`config.mk`:
```
export PLATFORM = ihp-sg13g2
export DESIGN_NAME = code_conv_seq_flat
export DESIGN_NICKNAME = d
export VERILOG_FILES = /design/src/rtl/code_conv_seq_pkg.sv /design/src/rtl/code_conv_seq_if.sv /design/src/rtl/code_conv_seq_dd_step.sv /design/src/rtl/code_conv_seq.sv /design/src/flat_wrapper.sv
export SDC_FILE = /design/constraint.sdc
export NUM_CORES = 1
export LEC_CHECK = 0
export ABC_AREA = 0
export BUFFER_PORTS_ARGS = -buffer_cell sg13g2_buf_4
export CORE_UTILIZATION = 51
export CTS_CLUSTER_DIAMETER = 60
export DETAILED_ROUTE_END_ITERATION = 10
export PLACE_DENSITY_LB_ADDON = 0.12
export SETUP_SLACK_MARGIN = 0.05
export SYNTH_ARGS = -nofsm -noshare
export SYNTH_HDL_FRONTEND = slang
export SYNTH_HIERARCHICAL = 1
export SYNTH_SLANG_ARGS = --single-unit
```
`constraint.sdc`:
```
create_clock -name clk -period 1.85 [get_ports clk]
set_input_delay 0.0925 -clock clk [delete_from_list [all_inputs] [get_ports clk]]
set_output_delay 0.0925 -clock clk [all_outputs]
set_load 0.005 [all_outputs]
```
`src/rtl/code_conv_seq_pkg.sv`:
```
// Shared types and constants for the code conversion engine.
package code_conv_pkg;

    localparam logic [1:0] MODE_ILL  = 2'b00;
    localparam logic [1:0] MODE_GRAY = 2'b01;
    localparam logic [1:0] MODE_BCD  = 2'b10;
    localparam logic [1:0] MODE_XS3  = 2'b11;

    localparam logic [3:0] XS3_BIAS = 4'd3;

    // Wide enough to count IN_W iterations for IN_W up to 6.
    localparam int CNT_W = 3;

    typedef enum logic [2:0] {
        IDLE,
        CONV,
        XS3,
        LOAD,
        DONE
    } state_t;

    // Bias each BCD digit independently; no carry between digits.
    function automatic logic [7:0] xs3_of(input logic [7:0] bcd);
        return {bcd[7:4] + XS3_BIAS, bcd[3:0] + XS3_BIAS};
    endfunction

endpackage

```
`src/rtl/code_conv_seq_if.sv`:
```
// Request/result bundle between the requester and the conversion engine.
interface code_conv_seq_if #(
    parameter int IN_W = 4
);
    logic            start;
    logic [1:0]      mode;
    logic [IN_W-1:0] bin_in;
    logic            busy;
    logic            done;
    logic            err;
    logic [1:0]      sel;
    logic            ldR;
    logic [IN_W-1:0] gray_result;
    logic [7:0]      bcd_result;
    logic [7:0]      Excess3_result;

    modport master (
        output start, mode, bin_in,
        input  busy, done, err, sel, ldR, gray_result, bcd_result, Excess3_result
    );

    modport slave (
        input  start, mode, bin_in,
        output busy, done, err, sel, ldR, gray_result, bcd_result, Excess3_result
    );
endinterface

```
`src/rtl/code_conv_seq_dd_step.sv`:
```
// One double-dabble iteration: adjust digits >= 5, then shift in the next operand bit.
module dd_step
    import code_conv_pkg::*;
(
    input  logic [7:0] acc_i,
    input  logic       bit_i,
    output logic [7:0] acc_o
);
    logic [7:0] adj;

    // Add 3 to each digit that would overflow past 9 after doubling.
    always_comb begin
        adj = acc_i;
        if (adj[3:0] >= 4'd5) adj[3:0] = adj[3:0] + 4'd3;
        if (adj[7:4] >= 4'd5) adj[7:4] = adj[7:4] + 4'd3;
        acc_o = 8'({adj, bit_i});
    end
endmodule

```
`src/rtl/code_conv_seq.sv`:
```
// Sequential Gray / BCD / Excess-3 converter feeding the result-load stage.
module code_conv_seq
    import code_conv_pkg::*;
#(
    parameter int IN_W = 4
) (
    input logic           clk,
    input logic           rst,
    code_conv_seq_if.slave bus
);
    state_t            state_q, state_d;
    logic [CNT_W-1:0]  cnt_q, cnt_d;
    logic [7:0]        acc_q, acc_d;
    logic [IN_W-1:0]   sh_q, sh_d;
    logic [IN_W-1:0]   bin_q, bin_d;
    logic [1:0]        mode_q, mode_d;
    logic              busy_q, busy_d;
    logic              done_q, done_d;
    logic              err_q, err_d;
    logic              ldr_q, ldr_d;
    logic [1:0]        sel_q, sel_d;
    logic [IN_W-1:0]   gray_q, gray_d;
    logic [7:0]        bcd_q, bcd_d;
    logic [7:0]        xs3_q, xs3_d;
    logic [7:0]        dd_out;

    dd_step u_dd (
        .acc_i (acc_q),
        .bit_i (sh_q[IN_W-1]),
        .acc_o (dd_out)
    );

    // Next-state and output decode; pulses default low every cycle.
    always_comb begin
        state_d = state_q;
        cnt_d   = cnt_q;
        acc_d   = acc_q;
        sh_d    = sh_q;
        bin_d   = bin_q;
        mode_d  = mode_q;
        busy_d  = busy_q;
        done_d  = 1'b0;
        err_d   = 1'b0;
        ldr_d   = 1'b0;
        sel_d   = sel_q;
        gray_d  = gray_q;
        bcd_d   = bcd_q;
        xs3_d   = xs3_q;
        unique case (state_q)
            IDLE: begin
                if (bus.start) begin
                    if (bus.mode == MODE_ILL) begin
                        err_d = 1'b1;
                    end else begin
                        bin_d   = bus.bin_in;
                        sh_d    = bus.bin_in;
                        mode_d  = bus.mode;
                        acc_d   = '0;
                        cnt_d   = '0;
                        busy_d  = 1'b1;
                        state_d = CONV;
                    end
                end
            end
            CONV: begin
                acc_d = dd_out;
                sh_d  = sh_q << 1;
                cnt_d = cnt_q + CNT_W'(1);
                if (cnt_q == CNT_W'(IN_W - 1)) state_d = XS3;
            end
            XS3: begin
                bcd_d   = acc_q;
                xs3_d   = xs3_of(acc_q);
                gray_d  = bin_q ^ (bin_q >> 1);
                sel_d   = mode_q;
                state_d = LOAD;
            end
            LOAD: begin
                // Results and sel settle a cycle ahead, then the strobe fires for one cycle.
                if (!ldr_q) begin
                    ldr_d = 1'b1;
                end else begin
                    done_d  = 1'b1;
                    state_d = DONE;
                end
            end
            DONE: begin
                busy_d  = 1'b0;
                state_d = IDLE;
            end
            default: state_d = IDLE;
        endcase
    end

    // State and output registers, cleared asynchronously.
    always_ff @(posedge clk or posedge rst) begin
        if (rst) begin
            state_q <= IDLE;
            cnt_q   <= '0;
            acc_q   <= '0;
            sh_q    <= '0;
            bin_q   <= '0;
            mode_q  <= '0;
            busy_q  <= 1'b0;
            done_q  <= 1'b0;
            err_q   <= 1'b0;
            ldr_q   <= 1'b0;
            sel_q   <= '0;
            gray_q  <= '0;
            bcd_q   <= '0;
            xs3_q   <= '0;
        end else begin
            state_q <= state_d;
            cnt_q   <= cnt_d;
            acc_q   <= acc_d;
            sh_q    <= sh_d;
            bin_q   <= bin_d;
            mode_q  <= mode_d;
            busy_q  <= busy_d;
            done_q  <= done_d;
            err_q   <= err_d;
            ldr_q   <= ldr_d;
            sel_q   <= sel_d;
            gray_q  <= gray_d;
            bcd_q   <= bcd_d;
            xs3_q   <= xs3_d;
        end
    end

    assign bus.busy           = busy_q;
    assign bus.done           = done_q;
    assign bus.err            = err_q;
    assign bus.ldR            = ldr_q;
    assign bus.sel            = sel_q;
    assign bus.gray_result    = gray_q;
    assign bus.bcd_result     = bcd_q;
    assign bus.Excess3_result = xs3_q;
endmodule

```
`src/flat_wrapper.sv`:
```
// flat-port wrapper written by rule: the top's interface ports become plain ports
module code_conv_seq_flat import code_conv_pkg::*;
#(
    parameter int IN_W = 4
)
  (clk, rst, bus_start, bus_mode, bus_bin_in, bus_busy, bus_done, bus_err, bus_sel, bus_ldR, bus_gray_result, bus_bcd_result, bus_Excess3_result);
  code_conv_seq_if #(.IN_W(IN_W)) bus_i ();
  input logic clk;
  input logic rst;
  input wire logic [$bits(bus_i.start)-1:0] bus_start;
  input wire logic [$bits(bus_i.mode)-1:0] bus_mode;
  input wire logic [$bits(bus_i.bin_in)-1:0] bus_bin_in;
  output wire logic [$bits(bus_i.busy)-1:0] bus_busy;
  output wire logic [$bits(bus_i.done)-1:0] bus_done;
  output wire logic [$bits(bus_i.err)-1:0] bus_err;
  output wire logic [$bits(bus_i.sel)-1:0] bus_sel;
  output wire logic [$bits(bus_i.ldR)-1:0] bus_ldR;
  output wire logic [$bits(bus_i.gray_result)-1:0] bus_gray_result;
  output wire logic [$bits(bus_i.bcd_result)-1:0] bus_bcd_result;
  output wire logic [$bits(bus_i.Excess3_result)-1:0] bus_Excess3_result;
  assign bus_i.start = bus_start;
  assign bus_i.mode = bus_mode;
  assign bus_i.bin_in = bus_bin_in;
  assign bus_busy = bus_i.busy;
  assign bus_done = bus_i.done;
  assign bus_err = bus_i.err;
  assign bus_sel = bus_i.sel;
  assign bus_ldR = bus_i.ldR;
  assign bus_gray_result = bus_i.gray_result;
  assign bus_bcd_result = bus_i.bcd_result;
  assign bus_Excess3_result = bus_i.Excess3_result;
  code_conv_seq #(.IN_W(IN_W)) u_core (.clk(clk), .rst(rst), .bus(bus_i));
endmodule
```
# Yosys cells after proc, flatten, opt, wreduce, memory -nomap -nowiden
# Index checks and enable logic that the tools add are counted.
# word_totals
register_bits	50
output_inout_bits	26
elab_cells	64
# classes
add_sub_neg	3
magnitude_cmp	2
n_eq_ne	9
mux	26
n_bitwise	2
n_reduce_logical	8
# ops
cell	count
3-bit two-way mux	7
8-bit two-way mux	2
8-bit one-hot mux with 2 select lines	1
4-bit two-way mux	3
3-bit one-hot mux with 4 select lines	1
3-bit by 2-bit equality test with 1-bit output (second input constant)	3
1-bit two-way mux	9
3-bit AND reduction	3
4-bit by 2-bit adder with 4-bit output (second input constant)	2
4-bit by 3-bit >= comparator with 1-bit output (second input constant)	2
4-bit one-hot mux with 2 select lines	1
3-bit one-hot mux with 2 select lines	1
2-bit by 1-bit inequality test with 1-bit output (second input constant)	2
2-bit inequality test (second input constant)	2
4-bit AND reduction	1
2-bit nonzero test	2
4-bit by 3-bit XOR with 4-bit output	1
3-bit by 1-bit adder with 3-bit output (second input constant)	1
3-bit by 1-bit equality test with 1-bit output (second input constant)	1
3-bit equality test (second input constant)	1
3-bit logical NOT	1
2-bit logical NOT	1
1-bit one-hot mux with 2 select lines	1
1-bit inverter	1

# Depth between registers and ports, before layout
# Gate-level depths: netlist of run 1.
# depth
ltp_word	4
mapped_depth	6
depth_no_buf	4

# By module
# Netlist of run 1, hierarchy kept.
# by_module_without_submodules
mod	n_inst	cells_per_inst	area_per_inst_um2	seq_area_each_um2
code_conv_seq	1	183	3846.4	2449.4
dd_step	1	25	266.6	0.0

# Worst setup path after synthesis of run 1
# OpenSTA, ideal clock, no wires.
# synth_path
path_kind	register to register
start	reg u_core.state_q[1]
end	reg u_core.bin_q[1]
arrival_time_ps	928
required_time_ps	1726
slack_ps	798
stages_incl_launch_ff	4
path_buffers	0
cell_sequence	dfrbpq_1 or2_2 nor4_2 mux2_2
# synth_between
elab_chain_cells	2
# synth_rtl
element	line_no	source
start, declared	code_conv_seq.sv:11	state_t state_q, state_d;
start signal, assigned	code_conv_seq.sv:113	state_q <= state_d;
3-bit logical NOT	code_conv_seq.sv:49	unique case (state_q)
3-bit AND reduction (no line)	n/a	
end signal, assigned	code_conv_seq.sv:117	bin_q <= bin_d;
end, declared	code_conv_seq.sv:15	logic [IN_W-1:0] bin_q, bin_d;
# Every way passes these cells.
# A chain may end at the register's enable or synchronous reset.

# Worst setup path after layout of run 1
# layout_path
start	reg u_core.state_q[1]
end	reg u_core.sh_q[0]
# layout_between
elab_chain_cells	3
# layout_rtl
element	line_no	source
3-bit logical NOT or 3-bit by 1-bit equality test with 1-bit output (tied branches)	code_conv_seq.sv:49	
2-bit inequality test (no line) or 2-bit nonzero test (tied branches)	n/a	
3-bit AND reduction (no line)	n/a	
end signal, assigned	code_conv_seq.sv:101	sh_q <= '0;
end signal, assigned	code_conv_seq.sv:116	sh_q <= sh_d;
end, declared	code_conv_seq.sv:14	logic [IN_W-1:0] sh_q, sh_d;
# Parallel ways exist; a longest one is shown, timed or not.

==> results.cfg, run 1 <==
[sta]
number_of_max_fanout_violations_in_the_final_report = 0
grt_setup_unrepaired = false
min_period_ns = 1.19
finalSetupViolations = 0
finalClockSkew_ns = 0.00388
final_hold_viols = 0
max-slew-margin-rel_pct = 87.8
timing.setup.tns_ns = 0
timing.final.crit_share_pct = 64.2
tightestPinTransition_ns = 0.306
highest_clock_rate_ghz = 0.842
fin_hold_ws_ns = 0.0401
report.final.slew_viol_count = 0

[job]
drv_cap = 0

[drt]
route.top_layer_used = Metal4
routedWlPerCell_um = 22.4
antenna_left = 0
wl_metal2_um = 3290
route.detailed.drc = 0
drt_pass1_iterations = 4
routed_wirelength_um = 6080
dr_total_vias = 1595
metal4RoutedLength_um = 46
drt_iter0_markers = 90
detail_route.vias_per_cell = 5.86
metal3WireLength_um = 2740

[clocking]
cts_max_level = 3
clk_transition_reported_paths_ns = 0.05
cts_tree = done
root_buffer = sg13g2_buf_4
clock_path_buffers = 2
cts.repair_timing.setup_buffer_count = 0
clkSinkCount = 50
clkLatencyLatePin_ns = 0.23
ctsHoldBuffers = 0
cts_made_buffers = 9
post_cts_resize_count = 0

[setup_path]
worstPathMaxFanout = 8
critical_path_class = flip-flop to flip-flop
critical_path.cell_chain = or2_2 -> nor4_2 -> buf_1 -> nand2_1 -> o21ai_1
crit_path_end = u_core/sh_q[0]
reg2reg_to = u_core/sh_q[0]
reg_to_reg_startpoint = u_core/state_q[1]
worstRegToRegCells = 5
timing.critical_path.to_type = flip-flop
worst-r2r-setup-slack_ns = 0.66
timing.critical_path.from_type = flip-flop
cpPeakStageDelay_ns = 0.27
timing.critical_path.required_ns = 1.95
worst-endpoint-arrival_ns = 1.29
crit_start = u_core/state_q[1]
crit_slowest_cell = sg13g2_nor4_2

[floorplan]
initial_utilization_pct = 53.0
die_y_um = 125
fp.coreArea_um2 = 7760
dieArea_um2 = 15600
rows = 23
die_w_um = 125
well_tap_count = 0
io_pins = 35

[global_route]
first_global_vias = 1685
grt_max_degree = 9
initial_antenna_violation_count = 0
grt_use_total_pct = 5.90
globalRoute.totalOverflow = 0
wire_length_of_the_first_global_routing_pass_um = 10200

[status]
status = complete, no violations

[place]
port_buffers = 34
gpl.final_weighted_congestion = 0.456
dp.final_hpwl_um = 4620
dpl-instance-area_um2 = 4700

[power_and_ir_drop]
report.power.total_w = 0.00392
power_density_normalized_to_cell_area_nw_per_um2 = 805
leakagePower_nw = 209
vdd_ir_drop_max_uv = 3390

[finish]
diodes_inserted = 0
fin_area_um2 = 4860
post-route-util_pct = 62.6
drive_above_1_share_pct = 19.1
fill_cell_total_of_the_finished_layout = 405
ff_latch_area_um2 = 2450
multi_input_area_um2 = 1540
area.growth.synth_to_final_pct = 18.2
layout.nets = 277

[synth]
synthesis.area_per_instance_um2 = 19.8
ys_warn_count = 5
post-synth-top-area-cell = sg13g2_dfrbpq_1
ys_seq_area_share_pct = 59.6
synth.distinct_cells = 25
synth_fp_nets = 217
synthesis.instances = 208
post-synth-top-area-fraction_pct = 59.6
synth.cell_area_um2 = 4110
ys_seq_elements = 50
netlist_top_cells_area = sg13g2_dfrbpq_1 60%, sg13g2_mux2_1 8.4%, sg13g2_nand2_1 4.9%

[hold_path]
hold_path_class = input port to flip-flop
kinds of logic after synthesis:
| logic type | count (synthesis) | synth area share [%] |
|---|---|---|
| AND/OR/NAND/NOR | 70 | 14.3 |
| flip-flops | 50 | 59.6 |
| AO/OA/AOI/OAI | 40 | 9.92 |
| multiplexers | 23 | 10.3 |
| buffers and inverters | 17 | 3.04 |
| XOR/XNOR | 8 | 2.82 |
stage by stage:
step | std cells | setup WS, ns
floorplan | 208 | 0.675
global placement | 257 | 0.694
detailed placement | 257 | 0.670
CTS | 272 | 0.654
global route | 272 | 0.522
finish | 272 | 0.662
flip-flops by register name, indices dropped and copies added (netlist names):
name	flops
u_core/cnt_q	3
u_core/bus.err	1
u_core/bus.Excess3_result	8
u_core/bus.gray_result	4
u_core/state_q	3
u_core/bus.bcd_result	8
u_core/bus.ldR	1
u_core/bus.busy	1
u_core/sh_q	4
u_core/mode_q	2
u_core/bin_q	4
u_core/bus.done	1
u_core/acc_q	8
u_core/bus.sel	2
worst min-delay path by stage:
stage,to,cells past startpoint,from
floorplan,u_core/sh_q[0],2,bus_bin_in[0]
global placement,u_core/sh_q[2],2,u_core/sh_q[2]
detailed placement,u_core/bus.ldR,1,u_core/bus.ldR
CTS,u_core/bin_q[0],3,bus_bin_in[0]
global route,u_core/bin_q[0],3,bus_bin_in[0]
finish,u_core/bin_q[0],3,bus_bin_in[0]
cells in the mapped netlist:
master	instances
sg13g2_nor2b_1	5
sg13g2_or2_1	1
sg13g2_nor2_1	16
sg13g2_or3_1	3
sg13g2_mux2_1	19
sg13g2_a22oi_1	5
sg13g2_nand3_1	1
sg13g2_a21o_1	10
sg13g2_nand2b_1	3
sg13g2_buf_1	4
sg13g2_o21ai_1	17
sg13g2_nor3_1	5
sg13g2_buf_8	1
sg13g2_and2_1	3
sg13g2_nand2_1	28
sg13g2_inv_1	10
sg13g2_xor2_1	2
sg13g2_xnor2_1	6
sg13g2_dfrbpq_1	50
sg13g2_a21oi_1	8
sg13g2_nor4_2	1
sg13g2_buf_2	2
sg13g2_nand3b_1	2
sg13g2_mux2_2	4
sg13g2_or2_2	2
worst max-delay path: cells and delay by family, from the launching register on:
kind	cells	cell delay, ns
flip-flops	1	0.22
AND/OR/NAND/NOR	3	0.56
AO/OA/AOI/OAI	1	0.06
buffers and inverters	1	0.23
placed cells by master, fill, tap and decap left out, drive strengths merged:
master and count:
mux2 23, or3 3, nor2 16, buf 65, nor3 5, nor2b 5
a21oi 8, a21o 10, nand3b 2, or2 3, and2 3, o21ai 17
a22oi 5, xnor2 6, nand2b 3, xor2 2, dfrbpq 50, nor4 1
nand2 28, inv 16, nand3 1
routing by layer:
layer / vias up / GRT usage (%)
Metal2: 715 / 14.8
Metal5: - / 0
Metal4: 0 / 0
Metal3: 14 / 9.48
Metal1: 866 / -
area by class of cell:
class	instances	share of cell area (%)
timing repair buffer	56	13.5
clock inverter	6	0.672
clock buffer	9	2.69
multi-input combinational	141	31.6
inverter	10	1.12
sequential	50	50.4
power breakdown:
part           switching, W  internal, W  total [W]
logic              0.000512     0.000703    0.00122
registers          0.000195      0.00209    0.00228
clock network      0.000228     0.000189   0.000417
total              0.000935      0.00298    0.00392
Power figures use the tool's default switching activity.
==> inputs of run 2 (changes only) <==
Clock period 1.85 ns to 1.2 ns, I/O delays scaled along.
==> results.cfg, run 2 (synthesized netlist as in run 1, its figures left out) <==
[setup_path]
critical_path.cell_chain = or2_2 -> nor4_2 -> buf_8 -> mux2_2
critical_path_class = flip-flop to flip-flop
timing.critical_path.to_type = flip-flop
timing.critical_path.from_type = flip-flop
worst-endpoint-arrival_ns = 1.18
cpPeakStageDelay_ns = 0.23
timing.critical_path.required_ns = 1.31
worstPathMaxFanout = 8
crit_slowest_cell = sg13g2_nor4_2

[sta]
final_hold_viols = 0
timing.setup.tns_ns = 0
report.final.slew_viol_count = 0
finalSetupViolations = 0
timing.final.crit_share_pct = 88.6
highest_clock_rate_ghz = 0.941
min_period_ns = 1.06
fin_hold_ws_ns = 0.0275
number_of_max_fanout_violations_in_the_final_report = 0
tightestPinTransition_ns = 0.273
finalClockSkew_ns = 0.00327
grt_setup_unrepaired = false
max-slew-margin-rel_pct = 89.1

[global_route]
grt_max_degree = 9
initial_antenna_violation_count = 0
grt_use_total_pct = 5.76
globalRoute.totalOverflow = 0
wire_length_of_the_first_global_routing_pass_um = 9910
first_global_vias = 1661

[clocking]
clock_path_buffers = 2
clkLatencyLatePin_ns = 0.23
root_buffer = sg13g2_buf_4
cts_made_buffers = 9
cts_max_level = 3
clkSinkCount = 50
cts_tree = done
clk_transition_reported_paths_ns = 0.05

[finish]
layout.nets = 283
post-route-util_pct = 64.1
mostFrequentLayoutCell = sg13g2_dfrbpq_1
ff_latch_area_um2 = 2450
area.growth.synth_to_final_pct = 20.9
fill_cell_total_of_the_finished_layout = 393
drive_above_1_share_pct = 21.9
multi_input_area_um2 = 1540
layout_common_cells = 50 x sg13g2_dfrbpq_1, 45 x sg13g2_buf_4, 28 x sg13g2_nand2_1, 19 x sg13g2_mux2_1
diodes_inserted = 0

[floorplan]
initial_utilization_pct = 53.0
fp.coreArea_um2 = 7760
well_tap_count = 0
rows = 23
io_pins = 35
dieArea_um2 = 15600
die_w_um = 125
die_y_um = 125

[power_and_ir_drop]
power.switching_fraction_pct = 23.8
internal-power_w = 0.00466
power.clock.fraction_pct = 10.5
comb_power_share_pct = 31.3
p_seq_share_pct = 58.2
leakagePower_nw = 206
vdd_ir_drop_max_uv = 7890
switching_power_w = 0.00145
power_density_normalized_to_cell_area_nw_per_um2 = 1230

[drt]
drt_iter0_markers = 69
antenna_left = 0
metal3WireLength_um = 2800
routedWlPerCell_um = 22.2
metal4RoutedLength_um = 106
routed_wirelength_um = 6180
route.detailed.drc = 0
detail_route.vias_per_cell = 5.72
wl_metal2_um = 3280
dr_total_vias = 1591
drt_pass1_iterations = 4

[hold_path]
hold_path_class = input port to flip-flop

[place]
dp.final_hpwl_um = 4690
gpl.final_weighted_congestion = 0.460
port_buffers = 34

[status]
status = complete, no violations

[job]
drv_cap = 0
run 2: cell count changes in the layout (fill, tap and decap cells not counted), sizes merged:
cell / previous run / this run
dlygate4sd3: 0 / 1
buf: 65 / 70
run 2: path summary, 6_finish.rpt:
check	start	endpoint	slack, ns	cells after the start
worst max-delay path	u_core/state_q[2]	u_core/bin_q[1]	0.14	4
worst min-delay path	bus_mode[1]	u_core/mode_q[1]	0.03	2
worst max register to register	u_core/state_q[2]	u_core/bin_q[1]	0.14	4
worst min register to register	u_core/bus.ldR	u_core/bus.ldR	0.29	1
max in group asynchronous	rst	u_core/bus.Excess3_result[3]	0.64	4
min in group asynchronous	rst	u_core/bus.gray_result[0]	0.18	2
run 2: power by group through the flow:
stage / Clock, W / Sequential, W / Combinational [W]
final: 0.000644 / 0.00355 / 0.00191
after CTS: 0.000666 / 0.00357 / 0.00193
after global placement: 0 / 0.00359 / 0.00190
after floorplan: 0 / 0.00355 / 0.00113
after global routing: 0.000730 / 0.00363 / 0.00211
after detailed placement: 0 / 0.00360 / 0.00192
run 2: metal layers:
| layer | GRT usage [%] | part of all wire, % | vias to the layer above |
|---|---|---|---|
| Metal1 | - | - | 879 |
| Metal4 | 0 | 1.7 | 0 |
| Metal5 | 0 | 0 | - |
| Metal3 | 9.10 | 45 | 16 |
| Metal2 | 14.7 | 53 | 696 |
run 2: through the flow:
step / total power [W] / setup WS (ns) / instances / cell area (um2)
after floorplan: 0.00468 / 0.0576 / 208 / 4110
after global placement: 0.00549 / 0.108 / 262 / 4790
after detailed placement: 0.00551 / 0.134 / 262 / 4790
after CTS: 0.00617 / 0.130 / 278 / 4970
after global routing: 0.00647 / 0.0559 / 278 / 4970
final: 0.00611 / 0.137 / 278 / 4970
run 2: repair_timing:
item,CTS,global route
hold endpoints to repair,2,0
setup buffers,0,0
resized for setup,0,1
hold buffers,1,0
endpoints found under the setup margin,0,1
run 2: final cells by class:
cell class	instances	share of cell area (%)
Inverter	10	1.09
Clock inverter	6	0.657
Timing Repair Buffer	62	15.4
Clock buffer	9	2.63
Sequential cell	50	49.3
Multi-Input combinational cell	141	31.0
run 2: worst max-delay path, delay by kind of cell (launching register included):
| kind | cells | cell delay (ns) |
|---|---|---|
| flip-flops | 1 | 0.22 |
| AND/OR/NAND/NOR | 2 | 0.40 |
| buffers and inverters | 1 | 0.15 |
| multiplexers | 1 | 0.17 |
==> inputs of run 3 (changes only) <==
Settings changed: SETUP_SLACK_MARGIN 0.05 to 0.2, SYNTH_HIERARCHICAL 1 to not set.
Clock period 1.2 ns to 1.3 ns, I/O delays scaled along.
==> results.cfg, run 3 <==
[global_route]
grt_use_total_pct = 6.06
first_global_vias = 1690
wire_length_of_the_first_global_routing_pass_um = 10500
initial_antenna_violation_count = 0
grt_max_degree = 9
globalRoute.totalOverflow = 0

[synth]
synth.distinct_cells = 25
yosysMostFrequentCell = sg13g2_dfrbpq_1
ys_seq_elements = 50
synthesis.area_per_instance_um2 = 19.3
ys_warn_count = 1
post-synth-top-area-cell = sg13g2_dfrbpq_1
post-synth-top-area-fraction_pct = 61.2
yosys-top-cells-count = 50 x sg13g2_dfrbpq_1, 33 x sg13g2_nand2_1, 31 x sg13g2_o21ai_1
netlist_top_cells_area = sg13g2_dfrbpq_1 61%, sg13g2_o21ai_1 7.0%, sg13g2_nand2_1 6.0%
ys_seq_area_share_pct = 61.2
synth_fp_nets = 216
synth.cell_area_um2 = 4000
synthesis.instances = 207
yosys_most_used_dff = sg13g2_dfrbpq_1

[hold_path]
hold_path_class = input port to flip-flop

[clocking]
cts_tree = done
clkLatencyLatePin_ns = 0.23
cts_made_buffers = 9
clk_transition_reported_paths_ns = 0.05
ctsHoldBuffers = 0
clock_path_buffers = 2
root_buffer = sg13g2_buf_4
cts_max_level = 3
clkSinkCount = 50

[finish]
fin_area_um2 = 4810
mostFrequentLayoutCell = sg13g2_dfrbpq_1
ff_latch_area_um2 = 2450
layout_common_cells = 48 x sg13g2_dfrbpq_1, 45 x sg13g2_buf_4, 32 x sg13g2_nand2_1, 31 x sg13g2_o21ai_1, 24 x sg13g2_buf_1
multi_input_area_um2 = 1410
layout.nets = 279
area.growth.synth_to_final_pct = 20.0
layoutNonFillerInstCount = 274
fill_cell_total_of_the_finished_layout = 388
diodes_inserted = 0
post-route-util_pct = 62.6
drive_above_1_share_pct = 20.4

[floorplan]
fp.coreArea_um2 = 7680
die_w_um = 124
rows = 23
dieArea_um2 = 15300
io_pins = 35
well_tap_count = 0
die_y_um = 124
initial_utilization_pct = 52.2

[sta]
finalSetupViolations = 0
grt_setup_unrepaired = false
report.final.slew_viol_count = 0
number_of_max_fanout_violations_in_the_final_report = 0
max-slew-margin-rel_pct = 90.3
timing.final.crit_share_pct = 79.4
fin_hold_ws_ns = -0.000924
highest_clock_rate_ghz = 0.969
tightestPinTransition_ns = 0.243
min_period_ns = 1.03
timing.setup.tns_ns = 0
final_hold_viols = 1
finalClockSkew_ns = 0.00377

[setup_path]
crit_path_max_delay_family = simple AND/OR/NAND/NOR gates
critical_path.cell_chain = or2_1 -> nor4_2 -> buf_1 -> nand3b_1 -> o21ai_1
timing.critical_path.from_type = flip-flop
crit_slowest_cell = sg13g2_nor4_2
cpPeakStageDelay_ns = 0.24
timing.critical_path.to_type = flip-flop
worstPathMaxFanout = 6
crit_path_end = u_core.acc_q[7]
reg2reg_to = u_core.acc_q[7]
critical_path_class = flip-flop to flip-flop
cp.buffers_inverters = 1
crit_start = u_core.state_q[2]
worst-r2r-setup-slack_ns = 0.27
worst-endpoint-arrival_ns = 1.14
critical_path_cell_count = 5
worstRegToRegCells = 5
reg_to_reg_startpoint = u_core.state_q[2]
timing.critical_path.required_ns = 1.41

[drt]
metal4RoutedLength_um = 81
routed_wirelength_um = 6340
antenna_left = 0
detail_route.vias_per_cell = 5.95
drt_pass1_iterations = 4
route.detailed.drc = 0
dr_total_vias = 1631
metal3WireLength_um = 2600
route.top_layer_used = Metal4
wl_metal2_um = 3660
drt_iter0_markers = 92
routedWlPerCell_um = 23.1

[place]
gpl.final_weighted_congestion = 0.484
port_buffers = 34
numPlacedInstances = 253
dp.final_hpwl_um = 4750
dpl-instance-area_um2 = 4570

[power_and_ir_drop]
power_density_normalized_to_cell_area_nw_per_um2 = 1110
vdd_ir_drop_max_uv = 10100
leakagePower_nw = 209

[status]
failing_checks = negative hold slack
status = complete, but fails checks

[job]
drv_cap = 0
[run 3: cell types whose count changed in the layout (fill, tap and decap cells not counted), moves of 4 or more]
| cell | previous run | this run |
|---|---|---|
| sg13g2_o21ai_1 | 17 | 31 |
| sg13g2_nor2_1 | 15 | 10 |
| sg13g2_mux2_2 | 4 | 0 |
| sg13g2_buf_1 | 17 | 24 |
| sg13g2_a21o_1 | 10 | 5 |
| sg13g2_mux2_1 | 19 | 12 |
| sg13g2_buf_2 | 6 | 1 |
| sg13g2_nand2_1 | 28 | 32 |
[run 3: area by class of cell]
class                           count  area share, %
Clock buffer                        9           2.72
Multi-Input combinational cell    138           29.3
Inverter                            9           1.09
Timing Repair Buffer               62           15.2
Clock inverter                      6          0.680
Sequential cell                    50           51.0
[run 3: how the worst min path moves through the flow]
stage / endpoint / start / slack [ns] / cells past startpoint
floorplan: u_core.sh_q[0] / bus_bin_in[0] / 0.17 / 2
global placement: u_core.bin_q[0] / bus_bin_in[0] / 0.24 / 3
detailed placement: u_core.bin_q[0] / bus_bin_in[0] / 0.25 / 3
CTS: u_core.bin_q[0] / bus_bin_in[0] / 0.003 / 3
global route: u_core.bin_q[1] / bus_bin_in[1] / 0.003 / 2
finish: u_core.bin_q[0] / bus_bin_in[0] / -0.0009 / 3
[run 3: repair_timing]
action / CTS / global route
pin swaps: 1 / 2
setup endpoints to repair: 20 / 20
setup buffers: 4 / 2
gates resized for setup: 1 / 5
[run 3: tightest hold or removal path, cell delays in order]
cell	delay, ns
sg13g2_buf_4	0.06
sg13g2_nand2_2	0.03
sg13g2_o21ai_1	0.04
[run 3: where the power goes]
group / switching [W] / internal, W
clock: 0.000330 / 0.000269
combinational: 0.000682 / 0.000808
sequential: 0.000299 / 0.00293
total: 0.00131 / 0.00401
[run 3: cell families after synthesis]
family                    synth area share [%]
muxes                                     5.44
buffers and inverters                     3.94
DFF                                       61.2
AOI/OAI and AO/OA                         11.8
and+or+nand+nor                           14.0
xor gates and xnor gates                  3.63
[run 3: routing by layer]
layer / vias up / track usage, %
Metal5: - / 0
Metal4: 0 / 0
Metal3: 29 / 8.83
Metal2: 732 / 16.4
Metal1: 870 / -
[run 3: through the flow]
stage               power, W  setup slack [ns]
floorplan            0.00406             0.353
global placement     0.00467             0.179
detailed placement   0.00472             0.140
CTS                  0.00535             0.234
global route         0.00564             0.188
finish               0.00532             0.268
